$ cat src/rtl/step_seq_monitor.sv
// rtl/step_seq_monitor.sv - edge-detects step FSM completions/errors, counts them and queues event codes
module step_seq_monitor #(
  parameter int                   IO_SIZE_G    = 3,
  parameter logic [IO_SIZE_G-1:0] IDLE         = '0,
  parameter logic [IO_SIZE_G-1:0] S1_C         = IO_SIZE_G'(3),
  parameter logic [IO_SIZE_G-1:0] S2_C         = IO_SIZE_G'(6),
  parameter logic [IO_SIZE_G-1:0] ERROR        = IO_SIZE_G'(7),
  parameter int                   CNT_WIDTH_G  = 16,
  parameter int                   FIFO_DEPTH_G = 4
) (
  input  logic                            clk_i,
  input  logic                            rst_n_i,
  input  logic [IO_SIZE_G-1:0]            state_i,
  input  logic                            clear_i,
  output logic                            evt_valid_o,
  output logic [1:0]                      evt_code_o,
  input  logic                            evt_ready_i,
  output logic [CNT_WIDTH_G-1:0]          s1_cnt_o,
  output logic [CNT_WIDTH_G-1:0]          s2_cnt_o,
  output logic [CNT_WIDTH_G-1:0]          err_cnt_o,
  output logic [$clog2(FIFO_DEPTH_G):0]   fifo_level_o,
  output logic                            overflow_o
);

  localparam int AW = $clog2(FIFO_DEPTH_G);
  localparam int LW = AW + 1;

  logic [IO_SIZE_G-1:0] prev_q;
  logic                 s1_evt, s2_evt, err_evt, evt;
  logic [1:0]           evt_code;
  logic [1:0]           mem_q [FIFO_DEPTH_G];
  logic [AW-1:0]        wr_q, rd_q, rd_n;
  logic [LW-1:0]        count_q, count_n;
  logic                 full, pop, push;
  logic [1:0]           head_n;

  // Encodings are distinct, so at most one of these fires per cycle.
  always_comb begin
    s1_evt  = (state_i == S1_C)  && (prev_q != S1_C);
    s2_evt  = (state_i == S2_C)  && (prev_q != S2_C);
    err_evt = (state_i == ERROR) && (prev_q != ERROR);
    evt     = s1_evt | s2_evt | err_evt;
    evt_code = 2'b00;
    if (s1_evt)       evt_code = 2'b01;
    else if (s2_evt)  evt_code = 2'b10;
    else if (err_evt) evt_code = 2'b11;
  end

  always_comb begin
    full = (count_q == LW'(FIFO_DEPTH_G));
    pop  = evt_valid_o & evt_ready_i;
    push = evt & (~full | pop);
    rd_n = pop ? rd_q + AW'(1) : rd_q;
    count_n = count_q;
    if (push && !pop)      count_n = count_q + LW'(1);
    else if (!push && pop) count_n = count_q - LW'(1);
    // The new head is the entry being written now when nothing older survives the pop.
    if (count_n == '0)
      head_n = 2'b00;
    else if ((count_q == '0) || ((count_q == LW'(1)) && pop))
      head_n = evt_code;
    else
      head_n = mem_q[rd_n];
  end

  always_ff @(posedge clk_i) begin
    if (push && !clear_i) mem_q[wr_q] <= evt_code;
  end

  always_ff @(posedge clk_i or negedge rst_n_i) begin
    if (!rst_n_i) begin
      prev_q      <= IDLE;
      wr_q        <= '0;
      rd_q        <= '0;
      count_q     <= '0;
      evt_valid_o <= 1'b0;
      evt_code_o  <= 2'b00;
      overflow_o  <= 1'b0;
      s1_cnt_o    <= '0;
      s2_cnt_o    <= '0;
      err_cnt_o   <= '0;
    end else begin
      prev_q <= state_i;
      if (clear_i) begin
        wr_q        <= '0;
        rd_q        <= '0;
        count_q     <= '0;
        evt_valid_o <= 1'b0;
        evt_code_o  <= 2'b00;
        overflow_o  <= 1'b0;
        s1_cnt_o    <= '0;
        s2_cnt_o    <= '0;
        err_cnt_o   <= '0;
      end else begin
        if (push) wr_q <= wr_q + AW'(1);
        rd_q        <= rd_n;
        count_q     <= count_n;
        evt_valid_o <= (count_n != '0);
        evt_code_o  <= head_n;
        if (evt && !push) overflow_o <= 1'b1;
        if (s1_evt && (s1_cnt_o != '1))   s1_cnt_o  <= s1_cnt_o + CNT_WIDTH_G'(1);
        if (s2_evt && (s2_cnt_o != '1))   s2_cnt_o  <= s2_cnt_o + CNT_WIDTH_G'(1);
        if (err_evt && (err_cnt_o != '1)) err_cnt_o <= err_cnt_o + CNT_WIDTH_G'(1);
      end
    end
  end

  assign fifo_level_o = count_q;

endmodule

$ cat config.mk
export PLATFORM = ihp-sg13g2
export DESIGN_NAME = step_seq_monitor
export DESIGN_NICKNAME = d
export VERILOG_FILES = /design/src/rtl/step_seq_monitor.sv
export SDC_FILE = /design/constraint.sdc
export NUM_CORES = 1
export LEC_CHECK = 0
export BUFFER_PORTS_ARGS = -buffer_cell sg13g2_buf_2
export CAP_MARGIN = 10
export CORE_ASPECT_RATIO = 1.4
export CORE_MARGIN = 18
export CORE_UTILIZATION = 55
export DETAILED_ROUTE_END_ITERATION = 12
export GPL_ROUTABILITY_DRIVEN = 0
export PLACE_DENSITY = 0.86
export SYNTH_ARGS = -nofsm -noshare
export SYNTH_HDL_FRONTEND = slang
export SYNTH_SLANG_ARGS = --single-unit
$ cat constraint.sdc
create_clock -name clk_i -period 3 [get_ports clk_i]
set_input_delay 0.75 -clock clk_i [delete_from_list [all_inputs] [get_ports clk_i]]
set_output_delay 0.75 -clock clk_i [all_outputs]
set_load 0.01 [all_outputs]
==> run summary, run 1 <==
status = complete, but fails checks
failing checks = max-fanout violations
synth-to-layout area growth = 14.5%
first-pass GRT wire length = 20400 um
initial antenna violation count = 0
ranking of synthesized cells by area = dfrbpq_1, nor2_1, mux2_1
Routed wire per std cell = 24.6 um
worst skew pair latency = 0.33 ns
fin cells = 516
Max Freq = 553 MHz
CTS Buf Count = 17
footprint of the multi-input gates = 3150 um2
post-synth cell types = 32
Synth Register Bits = 70
Synth Flop Type = dfrbpq_1
tapcell count = 0
CTS resizes = 0
worst-path cell chain = buf_2 -> nand2_1 -> and2_1 -> a221oi_1 -> nand3_1 -> mux2_1
Initial Util = 57.3%
ant diodes = 0
Final Cycle Share = 60.3%
WHS = 0.290 ns
critical path's slowest cell = a221oi_1
pre-CTS WS = 0.878 ns
vias = 3222
Avg Vias per Cell = 6.24
Synth area leader = dfrbpq_1
Slew Viols, Final = 0
reg2reg setup slack = 1.47 ns
I/O Buffers = 61
cell with the most instances after synthesis = dfrbpq_1
Clock Tree Buf Depth = 2
Switching Power = 380 uW
max-fanout violation count = 1
Tmin final = 1.81 ns
count of final hold-check violations = 0
CTS root buf = buf_4
Switching Share = 17.4%
Clock Power Share = 30.6%
Seq/Total Area, Yosys = 49.2%
max incr delay on CP = 0.43 ns
critical path launch point type = input port
Worst IR Drop VDD = 2.81 mV
fill cell count = 604
Final HPWL DP = 9720 um
total negative slack = 0 ns
H-tree depth = 4
Setup Viol. Count Final = 0
cell area power density = 274 nW/um2
TritonCTS clock tree = done
GRT overflow = 0
largest net degree at the start of global routing = 17
DIE AREA = 22200 um2
Commonest cells post-synth = dfrbpq_1, nor2_1, inv_1, nand3_1, a21oi_1
chip width = 131 um
share of the synthesized area in the top cell type = 49.2%
Core ar. = 12200 um2
I/O pins = 62
postcts setup bufs = 0
DR pass1 iterations = 4
Cells after DPL = 489
vias in the first global route = 3178
max_cap viols = 0
Pint = 1.80 mW
overall power = 2.18 mW
die height = 169 um
CP arrival = 2.02 ns
Syn Inst Count = 422
R2R depth = 5
CP Max Fanout = 7
Slew HR = 79.3%
CTS Hold Buffers Added = 0
crit end category = flip-flop
Sink Count = 70
Reg power frac = 61.6%
WS Path Type = in -> reg
CP required = 3.21 ns
register area = 3430 um2
antenna viol nets, final = 0
share of post-route cells with drive strength above 1 = 16.3%
Synth Area per Inst = 16.5 um2
DR DRC count = 0
worst clock skew = 0.00473 ns
fin worst setup slack = 1.19 ns
Slew @ Worst Pin = 0.519 ns
Routed WL = 12700 um
Hold Crit Class = reg -> reg
unrepaired setup endpoints after global routing = no
Comb power frac = 7.8%
All-Layer GR Usage = 8.13%
initial drt markers = 228
Worst Hold Path Cells = 2
nets@finish = 515
clock slew at reported path FFs = 0.03 ns
yosys warns = 1
FP Rows = 34
mapped cell area = 6970 um2
leakage power = 300 nW
power by group through the flow:
stage	Clock [mW]	Combinational (mW)	Sequential (mW)
6_report	0.668	0.170	1.35
5_1_grt	0.725	0.187	1.35
4_1_cts	0.683	0.170	1.35
3_5_place_dp	0	0.168	1.36
3_3_place_gp	0	0.163	1.36
2_1_floorplan	0	0.118	1.35
metrics by stage:
step,utilization (%),cell area (um2)
3_3_place_gp,61.9,7530
4_1_cts,65.6,7970
2_1_floorplan,-,7020
3_5_place_dp,61.9,7530
6_report,65.6,7970
5_1_grt,65.6,7970
registers in the layout (all words and copies together), names as in the netlist, 2 cells and up:
register / flops
s2_cnt_o: 16
fifo_level_o: 3
err_cnt_o: 16
evt_code_o: 2
prev_q: 3
wr_q: 2
mem_q: 8
rd_q: 2
s1_cnt_o: 16
critical path, delay by kind of cell:
family	cells	cell delay (ns)
and+or+nand+nor	3	0.58
AOI/OAI and AO/OA	1	0.43
muxes	1	0.19
buffers and inverters	1	0.06
final timing paths:
| check | from | to |
|---|---|---|
| max | evt_ready_i | mem_q[1][0] |
| min | overflow_o | overflow_o |
| max reg2reg | evt_valid_o | mem_q[1][0] |
| min reg2reg | overflow_o | overflow_o |
| max in group asynchronous | rst_n_i | err_cnt_o[5] |
| min in group asynchronous | rst_n_i | s2_cnt_o[2] |
placed cells by master, fill, tap and decap left out, types with 9 or more instances in the layout:
| cell type | count |
|---|---|
| buf_1 | 27 |
| nand2_1 | 20 |
| buf_8 | 16 |
| nor3_1 | 16 |
| a21oi_1 | 22 |
| nand4_1 | 17 |
| dfrbpq_1 | 70 |
| inv_1 | 35 |
| nand3b_1 | 9 |
| mux2_1 | 19 |
| nor2_1 | 57 |
| o21ai_1 | 15 |
| and4_1 | 10 |
| xnor2_1 | 21 |
| buf_2 | 61 |
| nand3_1 | 24 |
logic make-up (layout without fill, tap and decap cells):
group	after synthesis	after routing	share of synthesized area [%]
simple gates	205	205	28.0
mux	19	19	4.95
xor+xnor	25	25	5.21
other cells	1	8	0.104
flops	70	70	49.2
compound gates	49	49	7.14
buf+inv	53	140	5.39
cell type report:
type	count	share of cell area, %
Tie cell	8	0.728
Clock inverter	10	0.683
Sequential cell	70	43.0
Inverter	25	1.71
Timing Repair Buffer	88	9.40
Clock buffer	17	4.92
Multi-Input combinational cell	298	39.6
routing by layer:
layer	wire, um	global-route usage, %	up-vias	part of all wire [%]
Metal5	0	0	-	0
Metal3	4640	10.3	83	37
Metal4	404	0.172	0	3.2
Metal2	7660	23.9	1446	60
Metal1	-	-	1693	-
No activity file was read; power rests on OpenSTA's default activity.
==> inputs of run 2 (changes only) <==
--- a/config.mk
+++ b/config.mk
@@ -9,10 +9,10 @@
 export CAP_MARGIN = 10
 export CORE_ASPECT_RATIO = 1.4
 export CORE_MARGIN = 18
-export CORE_UTILIZATION = 55
+export CORE_UTILIZATION = 52
 export DETAILED_ROUTE_END_ITERATION = 12
 export GPL_ROUTABILITY_DRIVEN = 0
-export PLACE_DENSITY = 0.86
+export PLACE_DENSITY = 0.85
 export SYNTH_ARGS = -nofsm -noshare
 export SYNTH_HDL_FRONTEND = slang
 export SYNTH_SLANG_ARGS = --single-unit
==> constraint.sdc (replaced) <==
create_clock -name clk_i -period 1.5 [get_ports clk_i]
set_input_delay 0.375 -clock clk_i [delete_from_list [all_inputs] [get_ports clk_i]]
set_output_delay 0.375 -clock clk_i [all_outputs]
set_load 0.01 [all_outputs]
==> run summary, run 2 (same netlist as run 1, synthesis figures left out) <==
CP Max Fanout = 7
Sink Count = 70
CTS Hold Buffers Added = 0
CTS Buf Count = 17
critical path's slowest cell = dfrbpq_1
DR DRC count = 0
Routed wire per std cell = 24.3 um
Switching Power = 766 uW
CP arrival = 1.53 ns
I/O Buffers = 61
DR pass1 iterations = 4
H-tree depth = 4
overall power = 4.38 mW
Largest regs = err_cnt_o: 16 flops, s1_cnt_o: 16 flops, s2_cnt_o: 16 flops
count of final hold-check violations = 0
nets@finish = 531
GRT overflow = 0
fin cells = 532
worst-path cell chain = and4_1 -> nand4_1 -> buf_1 -> nor4_2 -> and4_1 -> nor3_1
Tmin final = 1.32 ns
CTS resizes = 0
DIE AREA = 23100 um2
max-fanout violation count = 1
Hold Crit Class = in -> reg
worst clock skew = 0.00605 ns
synth-to-layout area growth = 16.6%
initial drt markers = 286
reg2reg setup slack = 0.18 ns
Switching Share = 17.5%
Final Cycle Share = 87.7%
initial antenna violation count = 0
Clock Power Share = 30.7%
failing checks = max-fanout violations
Crit Reg-Reg Endpoint = s1_cnt_o[13]
RR Startpoint = s1_cnt_o[0]
CP most frequent cell = and4_1
largest net degree at the start of global routing = 17
antenna viol nets, final = 0
critical path launch point type = flip-flop
most frequent cells in the layout = dfrbpq_1, buf_2, nor2_1
Avg Vias per Cell = 6.23
Cells after DPL = 505
vias = 3316
tapcell count = 0
vias in the first global route = 3263
Slew Viols, Final = 0
status = complete, but fails checks
CTS root buf = buf_4
TritonCTS clock tree = done
unrepaired setup endpoints after global routing = no
Core ar. = 12900 um2
Setup Viol. Count Final = 0
clock slew at reported path FFs = 0.03 ns
Max Freq = 760 MHz
most common library cell in the layout ignoring fill and taps = dfrbpq_1
All-Layer GR Usage = 7.95%
chip width = 134 um
CP required = 1.71 ns
worst skew pair latency = 0.33 ns
share of post-route cells with drive strength above 1 = 17.7%
FP Rows = 35
die height = 173 um
max_cap viols = 0
first-pass GRT wire length = 20900 um
Pint = 3.62 mW
Routed WL = 12900 um
Reg power frac = 61.3%
leakage power = 339 nW
Hold Crit Endpoint = prev_q[1]
Worst IR Drop VDD = 4.94 mV
fill cell count = 656
R2R depth = 6
cell area power density = 540 nW/um2
Slew HR = 90.4%
total negative slack = 0 ns
max incr delay on CP = 0.25 ns
crit end category = flip-flop
WS Path Type = reg -> reg
startpoint of the worst hold path = state_i[1]
Clock Tree Buf Depth = 2
Slew @ Worst Pin = 0.241 ns
Initial Util = 54.0%
Final HPWL DP = 9900 um
Worst Hold Path Cells = 1
Comb power frac = 8.1%
postcts setup bufs = 0
ant diodes = 0
I/O pins = 62
-- run 2: cell count changes in the layout (fill, tap and decap cells not counted), sizes merged --
cell	previous run	this run
buf	105	121
-- run 2: worst max-delay path by stage --
| stage | slack, ns | startpoint | cells past startpoint | to |
|---|---|---|---|---|
| after floorplan | 0.16 | state_i[2] | 7 | mem_q[3][0] |
| after global placement | 0.06 | state_i[2] | 7 | s1_cnt_o[10] |
| after detailed placement | 0.04 | state_i[2] | 7 | s1_cnt_o[7] |
| after CTS | 0.19 | s2_cnt_o[2] | 6 | s2_cnt_o[9] |
| after global routing | 0.07 | s2_cnt_o[2] | 6 | s2_cnt_o[10] |
| final | 0.18 | s1_cnt_o[0] | 6 | s1_cnt_o[13] |
-- run 2: power by group through the flow --
stage	sequential [mW]	combinational (mW)	clock, mW
2_1_floorplan	2.70	0.237	0
3_3_place_gp	2.71	0.341	0
3_5_place_dp	2.71	0.351	0
4_1_cts	2.69	0.356	1.37
5_1_grt	2.69	0.397	1.46
6_report	2.69	0.354	1.34
-- run 2: routing by layer --
| layer | vias up | wire length, um | track usage (%) |
|---|---|---|---|
| Metal5 | - | 8 | 0 |
| Metal4 | 2 | 400 | 0.0982 |
| Metal3 | 85 | 4960 | 10.8 |
| Metal2 | 1506 | 7560 | 22.2 |
| Metal1 | 1723 | - | - |
-- run 2: metrics by stage --
stage	utilization (%)	worst slack (ns)	instance area (um2)	hold WS (ns)
after floorplan	-	0.163	7020	0.295
after global placement	59.5	0.0577	7680	0.276
after detailed placement	59.5	0.0429	7680	0.289
after CTS	63.0	0.189	8120	0.161
after global routing	63.0	0.0712	8120	0.151
final	63.0	0.184	8120	0.174
-- run 2: worst max-delay path: cells and delay by family, from the launching register on --
| kind | cells | cell delay [ns] |
|---|---|---|
| buffers and inverters | 1 | 0.16 |
| and+or+nand+nor | 5 | 0.78 |
| DFF | 1 | 0.25 |
-- run 2: layout make-up --
type                       instances  area, um2  share of cell area, %
multi-input combinational        298       3150                   38.8
clock buffer                      17        392                   4.82
inverter                          25        136                   1.68
sequential                        70       3430                   42.2
timing repair buffer             104        900                   11.1
clock inverter                    10       54.4                  0.670
tie                                8       58.1                  0.715
==> inputs of run 3 (changes only) <==
==> constraint.sdc (replaced) <==
create_clock -name clk_i -period 1.5 [get_ports clk_i]
set_input_delay 0.3 -clock clk_i [delete_from_list [all_inputs] [get_ports clk_i]]
set_output_delay 0.3 -clock clk_i [all_outputs]
set_load 0.01 [all_outputs]
==> run summary, run 3 (same netlist as run 1, synthesis figures left out) <==
DIE AREA = 23100 um2
GRT overflow = 0
Slew Viols, Final = 0
DR DRC count = 0
cell area power density = 543 nW/um2
Cells after DPL = 503
critical path launch point type = flip-flop
Routed WL = 12900 um
unrepaired setup endpoints after global routing = no
first-pass GRT wire length = 21300 um
TritonCTS clock tree = done
most frequent cells in the layout = dfrbpq_1, buf_2, nor2_1
Slew @ Worst Pin = 0.249 ns
vias = 3345
worst clock skew = 0.00554 ns
vias in the first global route = 3342
footprint of the multi-input gates = 3150 um2
CTS root buf = buf_4
Max Freq = 743 MHz
Initial Util = 54.0%
FP Rows = 35
Sink Count = 70
total negative slack = 0 ns
WHS = 0.107 ns
CP required = 1.71 ns
Final Cycle Share = 89.8%
DR pass1 iterations = 4
Core ar. = 12900 um2
Worst IR Drop VDD = 5.85 mV
Metal4 WL = 428 um
Crit. Startpoint = err_cnt_o[0]
I/O Buffers = 61
max_cap viols = 0
uppermost routed layer = Metal5
Largest regs = err_cnt_o: 16 flops, s1_cnt_o: 16 flops, s2_cnt_o: 16 flops
max-fanout violation count = 1
R2R depth = 5
Setup Viol. Count Final = 0
most common library cell in the layout ignoring fill and taps = dfrbpq_1
largest net degree at the start of global routing = 17
Tmin final = 1.35 ns
leakage power = 345 nW
I/O pins = 62
WL Metal2 = 7490 um
Routed wire per std cell = 24.3 um
H-tree depth = 4
Avg Vias per Cell = 6.31
synth-to-layout area growth = 16.1%
RR Startpoint = err_cnt_o[0]
CTS Buf Count = 17
status = complete, but fails checks
reg2reg setup slack = 0.15 ns
All-Layer GR Usage = 7.95%
antenna viol nets, final = 0
Crit Reg-Reg Endpoint = err_cnt_o[11]
ant diodes = 0
failing checks = max-fanout violations
Hold Crit Class = in -> reg
CP arrival = 1.56 ns
clock slew at reported path FFs = 0.03 ns
worst skew pair latency = 0.33 ns
count of final hold-check violations = 0
fill cell count = 644
CP Max Fanout = 7
die height = 173 um
Clock Tree Buf Depth = 2
CP Capture Point = err_cnt_o[11]
nets@finish = 529
WS Path Type = reg -> reg
initial drt markers = 176
crit end category = flip-flop
share of post-route cells with drive strength above 1 = 17.0%
Slew HR = 90.1%
Metal3 wire len = 4950 um
initial antenna violation count = 0
CTS resizes = 0
Final HPWL DP = 10000 um
postcts setup bufs = 0
chip width = 134 um
fin cells = 530
tapcell count = 0
register area = 3430 um2
CTS Hold Buffers Added = 0
-- run 3: cell types whose count changed in the layout (fill, tap and decap cells not counted), sizes merged --
cell / previous run / this run
buf: 121 / 119
-- run 3: how the worst min path moves through the flow --
| stage | from | slack (ns) | endpoint | depth (start not counted) |
|---|---|---|---|---|
| global placement | overflow_o | 0.28 | overflow_o | 2 |
| floorplan | overflow_o | 0.30 | overflow_o | 2 |
| finish | state_i[1] | 0.11 | prev_q[1] | 1 |
| CTS | state_i[1] | 0.09 | prev_q[1] | 1 |
| detailed placement | overflow_o | 0.29 | overflow_o | 2 |
| global route | state_i[1] | 0.08 | prev_q[1] | 1 |
-- run 3: layout make-up --
cell class,instances,area share (%)
flip-flops and latches,70,42.4
multi-input cells,298,39.0
repair buffers,102,10.7
tie cells,8,0.718
clock inverters,10,0.673
clock buffers,17,4.85
inverters,25,1.68
-- run 3: worst max-delay path, cell delays in order, from the launching register on --
cell      delay (ns)
dfrbpq_1        0.25
nand4_1         0.26
or4_1           0.32
nor4_1          0.22
xnor2_1         0.13
nor2_1          0.05
-- run 3: through the flow --
stage               area [um2]  power [mW]  setup slack (ns)  util (%)
finish                    8080        4.39             0.153      62.7
global route              8080        4.54            0.0431      62.7
CTS                       8080        4.42             0.146      62.7
detailed placement        7640        3.07            0.0783      59.3
global placement          7640        3.05             0.131      59.3
floorplan                 7020        2.94             0.238         -
-- run 3: power breakdown --
| group | internal, mW | switching [mW] | total, mW |
|---|---|---|---|
| logic | 0.150 | 0.205 | 0.355 |
| registers | 2.64 | 0.0498 | 2.69 |
| clock network | 0.823 | 0.523 | 1.35 |
| total | 3.61 | 0.777 | 4.39 |
-- run 3: metal layers --
layer	vias up	track usage [%]
Metal1	1722	-
Metal5	-	0
Metal2	1527	22.0
Metal3	94	11.0
Metal4	2	0
